### src/rtl/dot_seq_pkg.sv
// Shared types and default dimensions for the dot-matrix scan path.
// MEM_LENGTH_DEF must agree with the dot_sequencer build.
package dot_seq_pkg;

   localparam int MEM_LENGTH_DEF         = 48;
   localparam int MEM_ADDRESS_LENGTH_DEF = 6;
   localparam int DWELL_WIDTH_DEF        = 16;
   localparam int DEAD_WIDTH_DEF         = 8;

   typedef enum logic [1:0] {
      S_IDLE   = 2'd0,
      S_SETTLE = 2'd1,
      S_DWELL  = 2'd2,
      S_DEAD   = 2'd3
   } scan_state_e;

endpackage

### src/rtl/dot_scan_counter.sv
// 2-D scan address counter: steps (row, col) through a rectangle in
// row-major or column-major order and wraps to (0,0) after the last dot.
module dot_scan_counter #(
   parameter int ADDR_W = 6
) (
   input  logic              clock_i,
   input  logic              reset_n_i,
   input  logic [ADDR_W-1:0] row_limit_i,
   input  logic [ADDR_W-1:0] col_limit_i,
   input  logic              col_major_i,
   input  logic              advance_i,
   input  logic              clear_i,
   output logic [ADDR_W-1:0] row_o,
   output logic [ADDR_W-1:0] col_o,
   output logic              last_o
);

   logic [ADDR_W-1:0] row_q, row_d;
   logic [ADDR_W-1:0] col_q, col_d;

   assign last_o = (row_q == row_limit_i) && (col_q == col_limit_i);
   assign row_o  = row_q;
   assign col_o  = col_q;

   always_comb begin
      row_d = row_q;
      col_d = col_q;
      if (clear_i) begin
         row_d = '0;
         col_d = '0;
      end else if (advance_i) begin
         if (last_o) begin
            row_d = '0;
            col_d = '0;
         end else if (!col_major_i) begin
            if (col_q < col_limit_i) begin
               col_d = col_q + ADDR_W'(1);
            end else begin
               col_d = '0;
               row_d = row_q + ADDR_W'(1);
            end
         end else begin
            if (row_q < row_limit_i) begin
               row_d = row_q + ADDR_W'(1);
            end else begin
               row_d = '0;
               col_d = col_q + ADDR_W'(1);
            end
         end
      end
   end

   always_ff @(posedge clock_i or negedge reset_n_i) begin
      if (!reset_n_i) begin
         row_q <= '0;
         col_q <= '0;
      end else begin
         row_q <= row_d;
         col_q <= col_d;
      end
   end

endmodule

### src/rtl/dot_scan_controller.sv
// Dot-matrix scan controller: per dot, one settle cycle, a dwell window with
// drive = firing_bit & firing_data, then an optional dead gap.
module dot_scan_controller
   import dot_seq_pkg::*;
#(
   parameter int MEM_LENGTH         = MEM_LENGTH_DEF,
   parameter int MEM_ADDRESS_LENGTH = MEM_ADDRESS_LENGTH_DEF,
   parameter int DWELL_WIDTH        = DWELL_WIDTH_DEF,
   parameter int DEAD_WIDTH         = DEAD_WIDTH_DEF
) (
   input  logic                          clock,
   input  logic                          reset_n,
   input  logic                          start,
   input  logic                          stop,
   input  logic                          continuous,
   input  logic                          col_major,
   input  logic [MEM_ADDRESS_LENGTH-1:0] row_limit,
   input  logic [MEM_ADDRESS_LENGTH-1:0] col_limit,
   input  logic [DWELL_WIDTH-1:0]        dwell_cycles,
   input  logic [DEAD_WIDTH-1:0]         dead_cycles,
   input  logic                          firing_bit,
   input  logic                          firing_data,
   output logic [MEM_ADDRESS_LENGTH-1:0] row_select,
   output logic [MEM_ADDRESS_LENGTH-1:0] col_select,
   output logic                          row_col_select,
   output logic                          drive,
   output logic                          busy,
   output logic                          frame_done
);

   localparam int AW1 = MEM_ADDRESS_LENGTH + 1;
   localparam logic [AW1-1:0] MEM_LEN_W = AW1'(MEM_LENGTH);
   localparam logic [MEM_ADDRESS_LENGTH-1:0] LIMIT_MAX = MEM_ADDRESS_LENGTH'(MEM_LENGTH - 1);

   function automatic logic [MEM_ADDRESS_LENGTH-1:0] clamp_limit(
      input logic [MEM_ADDRESS_LENGTH-1:0] v);
      if ({1'b0, v} >= MEM_LEN_W) return LIMIT_MAX;
      else return v;
   endfunction

   scan_state_e                   state_q;
   logic                          continuous_q, col_major_q;
   logic [MEM_ADDRESS_LENGTH-1:0] row_limit_q, col_limit_q;
   logic [DWELL_WIDTH-1:0]        dwell_q, dwell_cnt_q;
   logic [DEAD_WIDTH-1:0]         dead_q, dead_cnt_q;
   logic                          drive_q, frame_done_q;
   logic                          dot_end, advance, clear, last;

   // A dot ends on the last dwell cycle when there is no dead gap, else on the last dead cycle.
   assign dot_end = ((state_q == S_DWELL) && (dwell_cnt_q == '0) && (dead_q == '0)) ||
                    ((state_q == S_DEAD) && (dead_cnt_q == '0));
   assign advance = dot_end && !stop;
   assign clear   = ((state_q == S_IDLE) && start && !stop) || ((state_q != S_IDLE) && stop);

   dot_scan_counter #(.ADDR_W(MEM_ADDRESS_LENGTH)) u_counter (
      .clock_i     (clock),
      .reset_n_i   (reset_n),
      .row_limit_i (row_limit_q),
      .col_limit_i (col_limit_q),
      .col_major_i (col_major_q),
      .advance_i   (advance),
      .clear_i     (clear),
      .row_o       (row_select),
      .col_o       (col_select),
      .last_o      (last)
   );

   always_ff @(posedge clock or negedge reset_n) begin
      if (!reset_n) begin
         state_q      <= S_IDLE;
         continuous_q <= 1'b0;
         col_major_q  <= 1'b0;
         row_limit_q  <= '0;
         col_limit_q  <= '0;
         dwell_q      <= '0;
         dead_q       <= '0;
         dwell_cnt_q  <= '0;
         dead_cnt_q   <= '0;
         drive_q      <= 1'b0;
         frame_done_q <= 1'b0;
      end else begin
         frame_done_q <= 1'b0;
         case (state_q)
            S_IDLE: begin
               if (start && !stop) begin
                  continuous_q <= continuous;
                  col_major_q  <= col_major;
                  row_limit_q  <= clamp_limit(row_limit);
                  col_limit_q  <= clamp_limit(col_limit);
                  dwell_q      <= (dwell_cycles == '0) ? DWELL_WIDTH'(1) : dwell_cycles;
                  dead_q       <= dead_cycles;
                  state_q      <= S_SETTLE;
               end
            end
            S_SETTLE: begin
               drive_q     <= firing_bit & firing_data;
               dwell_cnt_q <= dwell_q - DWELL_WIDTH'(1);
               state_q     <= S_DWELL;
            end
            S_DWELL: begin
               if (dwell_cnt_q == '0) begin
                  drive_q <= 1'b0;
                  if (dead_q != '0) begin
                     dead_cnt_q <= dead_q - DEAD_WIDTH'(1);
                     state_q    <= S_DEAD;
                  end else if (last) begin
                     frame_done_q <= 1'b1;
                     state_q      <= continuous_q ? S_SETTLE : S_IDLE;
                  end else begin
                     state_q <= S_SETTLE;
                  end
               end else begin
                  dwell_cnt_q <= dwell_cnt_q - DWELL_WIDTH'(1);
               end
            end
            S_DEAD: begin
               if (dead_cnt_q == '0) begin
                  if (last) begin
                     frame_done_q <= 1'b1;
                     state_q      <= continuous_q ? S_SETTLE : S_IDLE;
                  end else begin
                     state_q <= S_SETTLE;
                  end
               end else begin
                  dead_cnt_q <= dead_cnt_q - DEAD_WIDTH'(1);
               end
            end
            default: state_q <= S_IDLE;
         endcase
         // Abort overrides whatever the dot sequencing decided this cycle.
         if (stop && (state_q != S_IDLE)) begin
            state_q      <= S_IDLE;
            drive_q      <= 1'b0;
            frame_done_q <= 1'b0;
         end
      end
   end

   assign drive          = drive_q;
   assign frame_done     = frame_done_q;
   assign row_col_select = col_major_q;
   assign busy           = (state_q != S_IDLE);

endmodule
### config.mk
export PLATFORM = ihp-sg13g2
export DESIGN_NAME = dot_scan_controller
export DESIGN_NICKNAME = d
export VERILOG_FILES = /design/src/rtl/dot_seq_pkg.sv /design/src/rtl/dot_scan_counter.sv /design/src/rtl/dot_scan_controller.sv
export SDC_FILE = /design/constraint.sdc
export NUM_CORES = 1
export LEC_CHECK = 0
export BUFFER_PORTS_ARGS = -buffer_cell sg13g2_buf_1
export CAP_MARGIN = 20
export CELL_PAD_IN_SITES_DETAIL_PLACEMENT = 1
export CELL_PAD_IN_SITES_GLOBAL_PLACEMENT = 2
export CORE_ASPECT_RATIO = 0.9
export CORE_MARGIN = 20
export CORE_UTILIZATION = 35
export DETAILED_ROUTE_END_ITERATION = 16
export PLACE_DENSITY = 0.83
export SLEW_MARGIN = 20
export SYNTH_ARGS = -nofsm -noshare
export SYNTH_HDL_FRONTEND = slang
export SYNTH_SLANG_ARGS = --single-unit
### constraint.sdc
create_clock -name clock -period 1.5 [get_ports clock]
set_clock_uncertainty 0.1 [all_clocks]
set_input_delay 0 -clock clock [delete_from_list [all_inputs] [get_ports clock]]
set_output_delay 0 -clock clock [all_outputs]
set_load 0.02 [all_outputs]
==> out/qor.yml, run 1 <==
status: "complete, but fails checks"
violations: "max-fanout violations, negative setup slack"
post-place-cells: 725
wire_per_inst_um: 27.07
grt_pass1_wl_um: 35500
cts_root_buf: "buf_8"
ys_warn_count: 1
drc: 0
nNetsFinal: 861
end_kind: "flop"
nWellTaps: 0
cap_violations: 0
max-clock-path-buffers: 2
io_buffers: 59
setup_slack_ps: -167.6
pwr_density_cell_nw_per_um2: 673.4
syn_inst: 566
wl_metal4_um: 530
switching_share: 0.2493
finalHoldViolations: 0
fmax_mhz: 599.7
clk_pin_slew_ps: 30
synth_cell_types: 34
die_h_um: 190.6
wl_metal3_um: 9038
die_width_um: 207.3
grt_pass1_vias: 5313
via_per_inst: 6.004
metal2_length_um: 12900
grt_overflow: 0
wirelength_um: 22470
synthesis.nets: 610
rows: 39
arrival_ps: 1740
yosys.area.top_type: "dfrbpq_1"
sequentialPowerShare: 0.470
fin_cells: 830
gp_congestion: 0.5197
hold_class: "primary input to flop"
syn2layout_area_growth_pct: 37.48
pwr-share-comb: 0.231
dp_hpwl_um: 16170
rsz0062_at_grt: "true"
cts_sinks: 78
firstDrtPassIters: 4
ys_seq_area_frac: 0.4335
syn_area_per_cell_um2: 15.58
insertion_delay_ps: 300
cp_max_fo: 5
io_pins: 60
cp-start-kind: "flop"
vias: 4983
leakage_nw: 780.7
cts_buffers: 17
htree_levels: 4
netlist_area_um2: 8816
finalCritPeriodShare: 1.112
grt_max_degree: 17
finalSetupViolCount: 10
relSlewSlack: 0.8937
antenna_left: 0
dpl_cell_area_um2: 9937
synth.top_cell.area_share: 0.4335
tightest_slew_ps: 266.4
maxSlewViolCount: 0
r2r_slack_ps: -170
cts_tree: "done"
n_antenna_cell: 0
die_area_um2: 39500
drive_gt1_frac: 0.1229
synthTopCellsByArea: "dfrbpq_1 43%, mux2_1 9.9%, o21ai_1 6.4%"
start_util: 0.3580
switching_power_mw: 2.035
p_total_mw: 8.162
clock_power_share: 0.299
drv_fanout: 1
drtIter0Drc: 233
crit_type: "flop to flop"
fp.coreArea_um2: 24630
critPathRequiredTime_ps: 1570
track_usage: 0.07778
design_area_um2: 12120
internal_power_mw: 6.126
max-vdd-ir-drop_v: 0.01100
ys_ff_latch: 78
antenna_found_initial: 0
timing.final.crit_period_ps: 1668
synthesized netlist by cell type:
cell / n
buf_16: 1
or2_1: 12
and2_1: 4
a21o_1: 8
inv_1: 30
nand2_1: 42
mux2_1: 48
nor4_2: 4
o21ai_1: 62
buf_4: 3
a21oi_2: 1
nand3b_1: 11
nand4_1: 12
nor3_1: 20
nand2b_2: 1
xnor2_1: 10
nor3_2: 1
and3_1: 1
dfrbpq_1: 78
buf_8: 2
a21oi_1: 42
nor2b_1: 13
or4_1: 3
nor2_1: 44
or3_1: 4
mux2_2: 1
a22oi_1: 18
nand2b_1: 19
nand3_1: 18
xor2_1: 8
buf_1: 31
a221oi_1: 3
nand2_2: 1
nor4_1: 10
state kept, by name, summed over array words and instances (netlist names):
| register | count |
|---|---|
| continuous_q | 1 |
| frame_done | 1 |
| dead_cnt_q | 8 |
| u_counter.col_o | 6 |
| col_limit_q | 6 |
| dwell_cnt_q | 16 |
| row_col_select | 1 |
| dwell_q | 16 |
| dead_q | 8 |
| u_counter.row_o | 6 |
| drive | 1 |
| row_limit_q | 6 |
| state_q | 2 |
layout make-up:
class	instances	area [um^2]
clock buffer	30	843.7
clock inverter	2	10.89
inverter	30	163.3
fill	1718	12500
sequential	78	3834
timing repair buffer	269	2587
multi-input combinational	421	4681
critical path, cell delays in order (launching register included):
cell	delay, ps
dfrbpq_2	180
nand2b_2	180
mux2_2	190
nor4_2	230
buf_1	130
nand3_1	150
nand3b_1	160
mux2_1	140
a22oi_1	90
through the flow:
stage          utilization  TNS, ps  hold slack, ps  setup WS (ps)
6_report            0.4922    -1247           155.2         -167.6
3_3_place_gp        0.4036   -643.6           82.00         -69.24
2_1_floorplan            -   -855.7          -2.992         -184.4
4_1_cts             0.4803   -756.8           123.1         -109.4
5_1_grt             0.4922    -2584           138.4         -260.7
3_5_place_dp        0.4036    -2181           91.53         -122.7
kinds of logic (layout without fill, tap and decap cells):
kind of cell              Yosys count  count (layout)  share of synthesized area
and+or+nand+nor                   220             220                     0.2291
AOI/OAI and AO/OA                 134             134                     0.1473
DFF                                78              78                     0.4335
buffers and inverters              67             331                    0.05948
muxes                              49              49                     0.1011
xor gates and xnor gates           18              18                    0.02964
cell usage in the layout, fill, tap and decap left out, drive strengths merged, types with 11 or more instances in the layout:
master	count
buf	246
dfrbpq	78
o21ai	62
dlygate4sd3	53
mux2	49
nor2	44
nand2	43
a21oi	43
inv	32
nor3	21
nand2b	20
nand3	18
a22oi	18
nor4	14
nor2b	13
nand4	12
or2	12
nand3b	11
repair_timing:
action | in CTS | in global routing
setup buffers | 11 | 10
pin swaps | 10 | 15
hold buffers | 53 | 0
gates resized for setup | 16 | 41
hold endpoints to repair | 42 | 0
setup endpoints to repair | 33 | 52
path summary, 6_finish.rpt:
kind,startpoint,end,depth (start not counted)
worst min register to register,row_limit_q[3],row_limit_q[3],2
worst max-delay path,state_q[0],dwell_cnt_q[12],8
worst min-delay path,col_major,row_col_select,3
max in group asynchronous,reset_n,dwell_q[10],4
worst max register to register,state_q[0],dwell_cnt_q[12],8
min in group asynchronous,reset_n,u_counter.row_o[2],2
power by group through the flow:
stage / logic, mW / clock network (mW) / registers, mW
3_5_place_dp: 1.62 / 0 / 3.83
6_report: 1.88 / 2.44 / 3.84
3_3_place_gp: 1.54 / 0 / 3.81
4_1_cts: 1.78 / 2.47 / 3.82
5_1_grt: 2.08 / 2.57 / 3.89
2_1_floorplan: 1.03 / 0 / 3.79
layer usage:
metal,GRT usage,up-vias,part of all wire
Metal1,-,2579,-
Metal2,0.2050,2307,0.57
Metal3,0.1142,95,0.40
Metal4,0.001912,2,0.024
Metal5,0,-,0.00027
(Power assumes the default switching activity.)
==> run 2, diff against run 1 <==
--- a/config.mk
+++ b/config.mk
@@ -9,7 +9,7 @@
 export CAP_MARGIN = 20
 export CELL_PAD_IN_SITES_DETAIL_PLACEMENT = 1
 export CELL_PAD_IN_SITES_GLOBAL_PLACEMENT = 2
-export CORE_ASPECT_RATIO = 0.9
+export CORE_ASPECT_RATIO = 0.75
 export CORE_MARGIN = 20
 export CORE_UTILIZATION = 35
 export DETAILED_ROUTE_END_ITERATION = 16
==> run 2 against run 1 <==
Against the previous run:
- the run still ends with max-fanout violations, negative setup slack unresolved
- hold slack worse by 120 ps
- sequential share of layout area is 0.065 points lower
- cell area hardly changed
- clock power hardly changed
- sequential power hardly changed
- combinational power is 4% higher
- routed wire length is 3.7% higher
- flip-flop and latch count stayed put
- highest routed layer is now Metal4
==> out/qor.yml, run 2 (synthesized netlist as in run 1, its figures left out) <==
fmax_mhz: 603.9
arrival_ps: 1720
finalSetupViolCount: 22
relSlewSlack: 0.8610
io_buffers: 59
crit_family: "simple AND/OR/NAND/NOR gates"
gp_congestion: 0.5172
cts_tree: "done"
leakage_nw: 756.7
clk_pin_slew_ps: 30
rows: 35
fin_util: 0.5008
slowest_stage: "or4_1"
io_pins: 60
timing.final.crit_period_ps: 1656
critPathRequiredTime_ps: 1570
cts_root_buf: "buf_8"
drc: 0
reg.largest.list: "dwell_cnt_q (16), dwell_q (16)"
dp_hpwl_um: 17320
seqCellArea_um2: 3825
grt_pass1_vias: 5510
antenna_found_initial: 0
finalCritPeriodShare: 1.104
drive_gt1_frac: 0.1235
die_area_um2: 39620
finalHoldViolations: 0
setup_slack_ps: -155.9
insertion_delay_ps: 300
status: "complete, but fails checks"
cts_buffers: 17
rsz0062_at_grt: "true"
design_area_um2: 12120
crit_top_cell: "o21ai_1"
violations: "max-fanout violations, negative setup slack"
firstDrtPassIters: 4
max-clock-path-buffers: 2
hold_class: "primary input to asynchronous set/reset pin"
die_h_um: 177.4
crit_type: "flop to flop"
wirelength_um: 23300
cpPeakStageDelay_ps: 240
pwr_density_cell_nw_per_um2: 678.4
htree_levels: 4
final_cell_mix: "190 x buf_1, 76 x dfrbpq_1, 62 x o21ai_1, 52 x dlygate4sd3_1, 48 x mux2_1"
worstPathCellList: "nand2b_2 -> mux2_2 -> buf_2 -> or4_1 -> buf_1 -> nor2_2 -> mux2_1 -> o21ai_1 -> o21ai_1"
end_kind: "flop"
cap_violations: 0
cp-start-kind: "flop"
final_common_cell: "buf_1"
dpl_cell_area_um2: 9977
die_width_um: 223.3
grt_max_degree: 17
cp_max_fo: 6
n_antenna_cell: 0
tns_ps: -1683
max-vdd-ir-drop_v: 0.01689
wire_per_inst_um: 27.94
fin_hold_ws_ps: 34.42
via_per_inst: 6.005
grt_pass1_wl_um: 36790
track_usage: 0.07958
nNetsFinal: 865
syn2layout_area_growth_pct: 37.44
tightest_slew_ps: 348.4
p_total_mw: 8.220
fp.coreArea_um2: 24200
antenna_left: 0
drv_fanout: 1
start_util: 0.3644
maxSlewViolCount: 0
grt_overflow: 0
path_buf_inv: 2
cts_sinks: 78
nWellTaps: 0
fillers: 1674
drtIter0Drc: 208
multi_input_area_um2: 4638
vias: 5008
run 2: cell count changes in the layout (fill, tap and decap cells not counted), sizes merged:
cell / previous run / this run
dlygate4sd3: 53 / 52
buf: 246 / 251
run 2: layout make-up:
class,instances,area share
clock inverters,2,0.0008985
inverters,30,0.01348
clock buffers,30,0.06963
flip-flops and latches,78,0.3157
repair buffers,273,0.2176
multi-input cells,421,0.3827
run 2: what timing repair did:
action / CTS / global route
hold buffers: 52 / 0
setup buffers: 13 / 12
resized for setup: 20 / 30
endpoints found under the setup margin: 54 / 61
hold endpoints to repair: 41 / 0
pin swaps: 22 / 22
run 2: final timing paths:
path	start	endpoint	slack, ps	cells past startpoint
setup / recovery	state_q[0]	dwell_cnt_q[6]	-160	9
hold / removal	reset_n	dead_cnt_q[4]	30	2
setup reg to reg	state_q[0]	dwell_cnt_q[6]	-160	9
hold reg to reg	row_limit_q[4]	row_limit_q[4]	200	2
max in group asynchronous	reset_n	dead_q[1]	960	3
min in group clock	dead_cycles[4]	dead_q[4]	160	3
run 2: where the power goes:
group,switching (mW),total [mW],internal [mW]
clock,0.748,2.44,1.70
combinational,1.02,1.95,0.930
sequential,0.287,3.82,3.53
total,2.06,8.22,6.16
run 2: stage by stage:
step	std cells	setup WS [ps]
5_1_grt	834	-228.9
2_1_floorplan	566	-184.4
3_3_place_gp	726	-96.94
3_5_place_dp	726	-173.3
6_report	834	-155.9
4_1_cts	823	-104.1
run 2: metal layers:
metal	wire length, um	up-vias	GRT usage	share of wire
Metal1	-	2569	-	-
Metal4	558	0	0.002839	0.024
Metal5	0	-	0	0
Metal3	9994	87	0.1242	0.43
Metal2	12750	2352	0.2014	0.55
==> run 3, diff against run 2 <==
--- a/config.mk
+++ b/config.mk
@@ -18,3 +18,4 @@
 export SYNTH_ARGS = -nofsm -noshare
 export SYNTH_HDL_FRONTEND = slang
 export SYNTH_SLANG_ARGS = --single-unit
+export TNS_END_PERCENT = 1
==> run 3 against run 2 <==
Against the previous run:
- the run still ends with max-fanout violations, negative setup slack unresolved
- non-clock buffer count fell by 15
- routed wire length is 6.9% lower
- combinational power down 8%
- sequential share of layout area rose by 0.58 points
- total power down 1.8%
- cell count down 1.8%
- critical path depth is the same
- flip-flop and latch count stayed put
- sequential power hardly changed
- largest cell class unchanged
==> out/qor.yml, run 3 (synthesized netlist as in run 1, its figures left out) <==
max-vdd-ir-drop_v: 0.02505
cpPeakStageDelay_ps: 270
reg.largest.list: "dwell_cnt_q (16), dwell_q (16)"
cp-start-kind: "flop"
wirelength_um: 21690
antenna_found_initial: 0
htree_levels: 4
wire_per_inst_um: 26.48
cts_root_buf: "buf_8"
cp_max_fo: 6
track_usage: 0.07406
dpl_cell_area_um2: 9959
antenna_left: 0
grt_max_degree: 17
die_width_um: 223.3
io_buffers: 59
finalCritPeriodShare: 1.097
slowest_stage: "or4_1"
drive_gt1_frac: 0.09524
cap_violations: 0
dp_hpwl_um: 16350
finalSetupViolCount: 22
violations: "max-fanout violations, negative setup slack"
cts_tree: "done"
nWellTaps: 0
drtIter0Drc: 240
setup_slack_ps: -146.0
io_pins: 60
cts_sinks: 78
syn2layout_area_growth_pct: 35.07
gp_congestion: 0.5191
max-clock-path-buffers: 2
finalHoldViolations: 0
wl_metal4_um: 462
drv_fanout: 1
pwr_density_cell_nw_per_um2: 678.1
design_area_um2: 11910
leakage_nw: 773.0
clk_pin_slew_ps: 30
final_cell_mix: "190 x buf_1, 74 x dfrbpq_1, 62 x o21ai_1, 53 x dlygate4sd3_1, 47 x mux2_1"
insertion_delay_ps: 300
crit_type: "flop to flop"
status: "complete, but fails checks"
end_kind: "flop"
grt_pass1_vias: 5295
fin_hold_ws_ps: 156.7
rsz0062_at_grt: "true"
cts_buffers: 17
grt_pass1_wl_um: 34450
nNetsFinal: 850
n_antenna_cell: 0
start_util: 0.3644
final_common_cell: "buf_1"
hold_class: "primary input to flop"
critPathRequiredTime_ps: 1570
die_h_um: 177.4
wl_metal3_um: 9501
arrival_ps: 1710
relSlewSlack: 0.8413
maxSlewViolCount: 0
metal2_length_um: 11720
fp.coreArea_um2: 24200
rows: 35
tightest_slew_ps: 397.8
firstDrtPassIters: 4
die_area_um2: 39620
vias: 4863
drc: 0
timing.final.crit_period_ps: 1646
via_per_inst: 5.938
worstPathCellList: "nand2b_2 -> mux2_2 -> buf_1 -> or4_1 -> nor3_1 -> buf_2 -> mux2_1 -> nand2_1 -> a22oi_1"
grt_overflow: 0
fmax_mhz: 607.5
==> run 3: cell types whose count changed in the layout (fill, tap and decap cells not counted), sizes merged <==
cell	delta
buf	-16
dlygate4sd3	+1
==> run 3: per-stage QoR <==
| step | TNS [ps] | power [mW] | utilization | worst slack, ps | cells |
|---|---|---|---|---|---|
| floorplan | -962.6 | 4.825 | - | -184.4 | 566 |
| global placement | -827.1 | 5.369 | 0.4116 | -100.1 | 723 |
| detailed placement | -1924 | 5.462 | 0.4116 | -146.5 | 723 |
| CTS | -1011 | 8.052 | 0.4877 | -110.9 | 813 |
| global route | -5594 | 8.443 | 0.4922 | -232.6 | 819 |
| finish | -1574 | 8.075 | 0.4922 | -146.0 | 819 |
==> run 3: layer usage <==
| metal | vias to the layer above | share of wire | global-route usage |
|---|---|---|---|
| Metal3 | 73 | 0.44 | 0.1169 |
| Metal1 | 2542 | - | - |
| Metal2 | 2248 | 0.54 | 0.1867 |
| Metal5 | - | 0 | 0 |
| Metal4 | 0 | 0.021 | 0.001703 |
==> run 3: cell type report <==
type / count / area, um^2
inverter: 30 / 163.3
sequential: 78 / 3828
multi-input combinational: 421 / 4581
timing repair buffer: 258 / 2480
fill: 1659 / 12290
clock inverter: 2 / 10.89
clock buffer: 30 / 843.7
==> run 3: repair_timing <==
action | in CTS | in global routing
setup endpoints to repair | 31 | 52
resized for setup | 16 | 12
hold buffers | 53 | 0
setup buffers | 5 | 6
hold endpoints to repair | 43 | 0
pin swaps | 18 | 15
==> run 3: worst max-delay path: cells and delay by family, from the launching register on <==
kind | cells | cell delay, ps
mux | 2 | 360
compound gates | 1 | 80
flops | 1 | 180
buf+inv | 2 | 200
simple gates | 4 | 600
==> run 3: path summary, 6_finish.rpt <==
| path | slack [ps] | start | to | cells after the start |
|---|---|---|---|---|
| max in group asynchronous | 530 | reset_n | dwell_q[2] | 4 |
| worst min-delay path | 160 | dead_cycles[1] | dead_q[1] | 3 |
| worst max-delay path | -150 | state_q[0] | dwell_cnt_q[9] | 9 |
| worst max register to register | -150 | state_q[0] | dwell_cnt_q[9] | 9 |
| worst min register to register | 200 | row_limit_q[3] | row_limit_q[3] | 2 |
| min in group asynchronous | 330 | reset_n | drive | 3 |
==> run 3: power by group <==
part / switching, mW / internal (mW)
Sequential: 0.296 / 3.54
Clock: 0.742 / 1.70
Combinational: 0.939 / 0.864
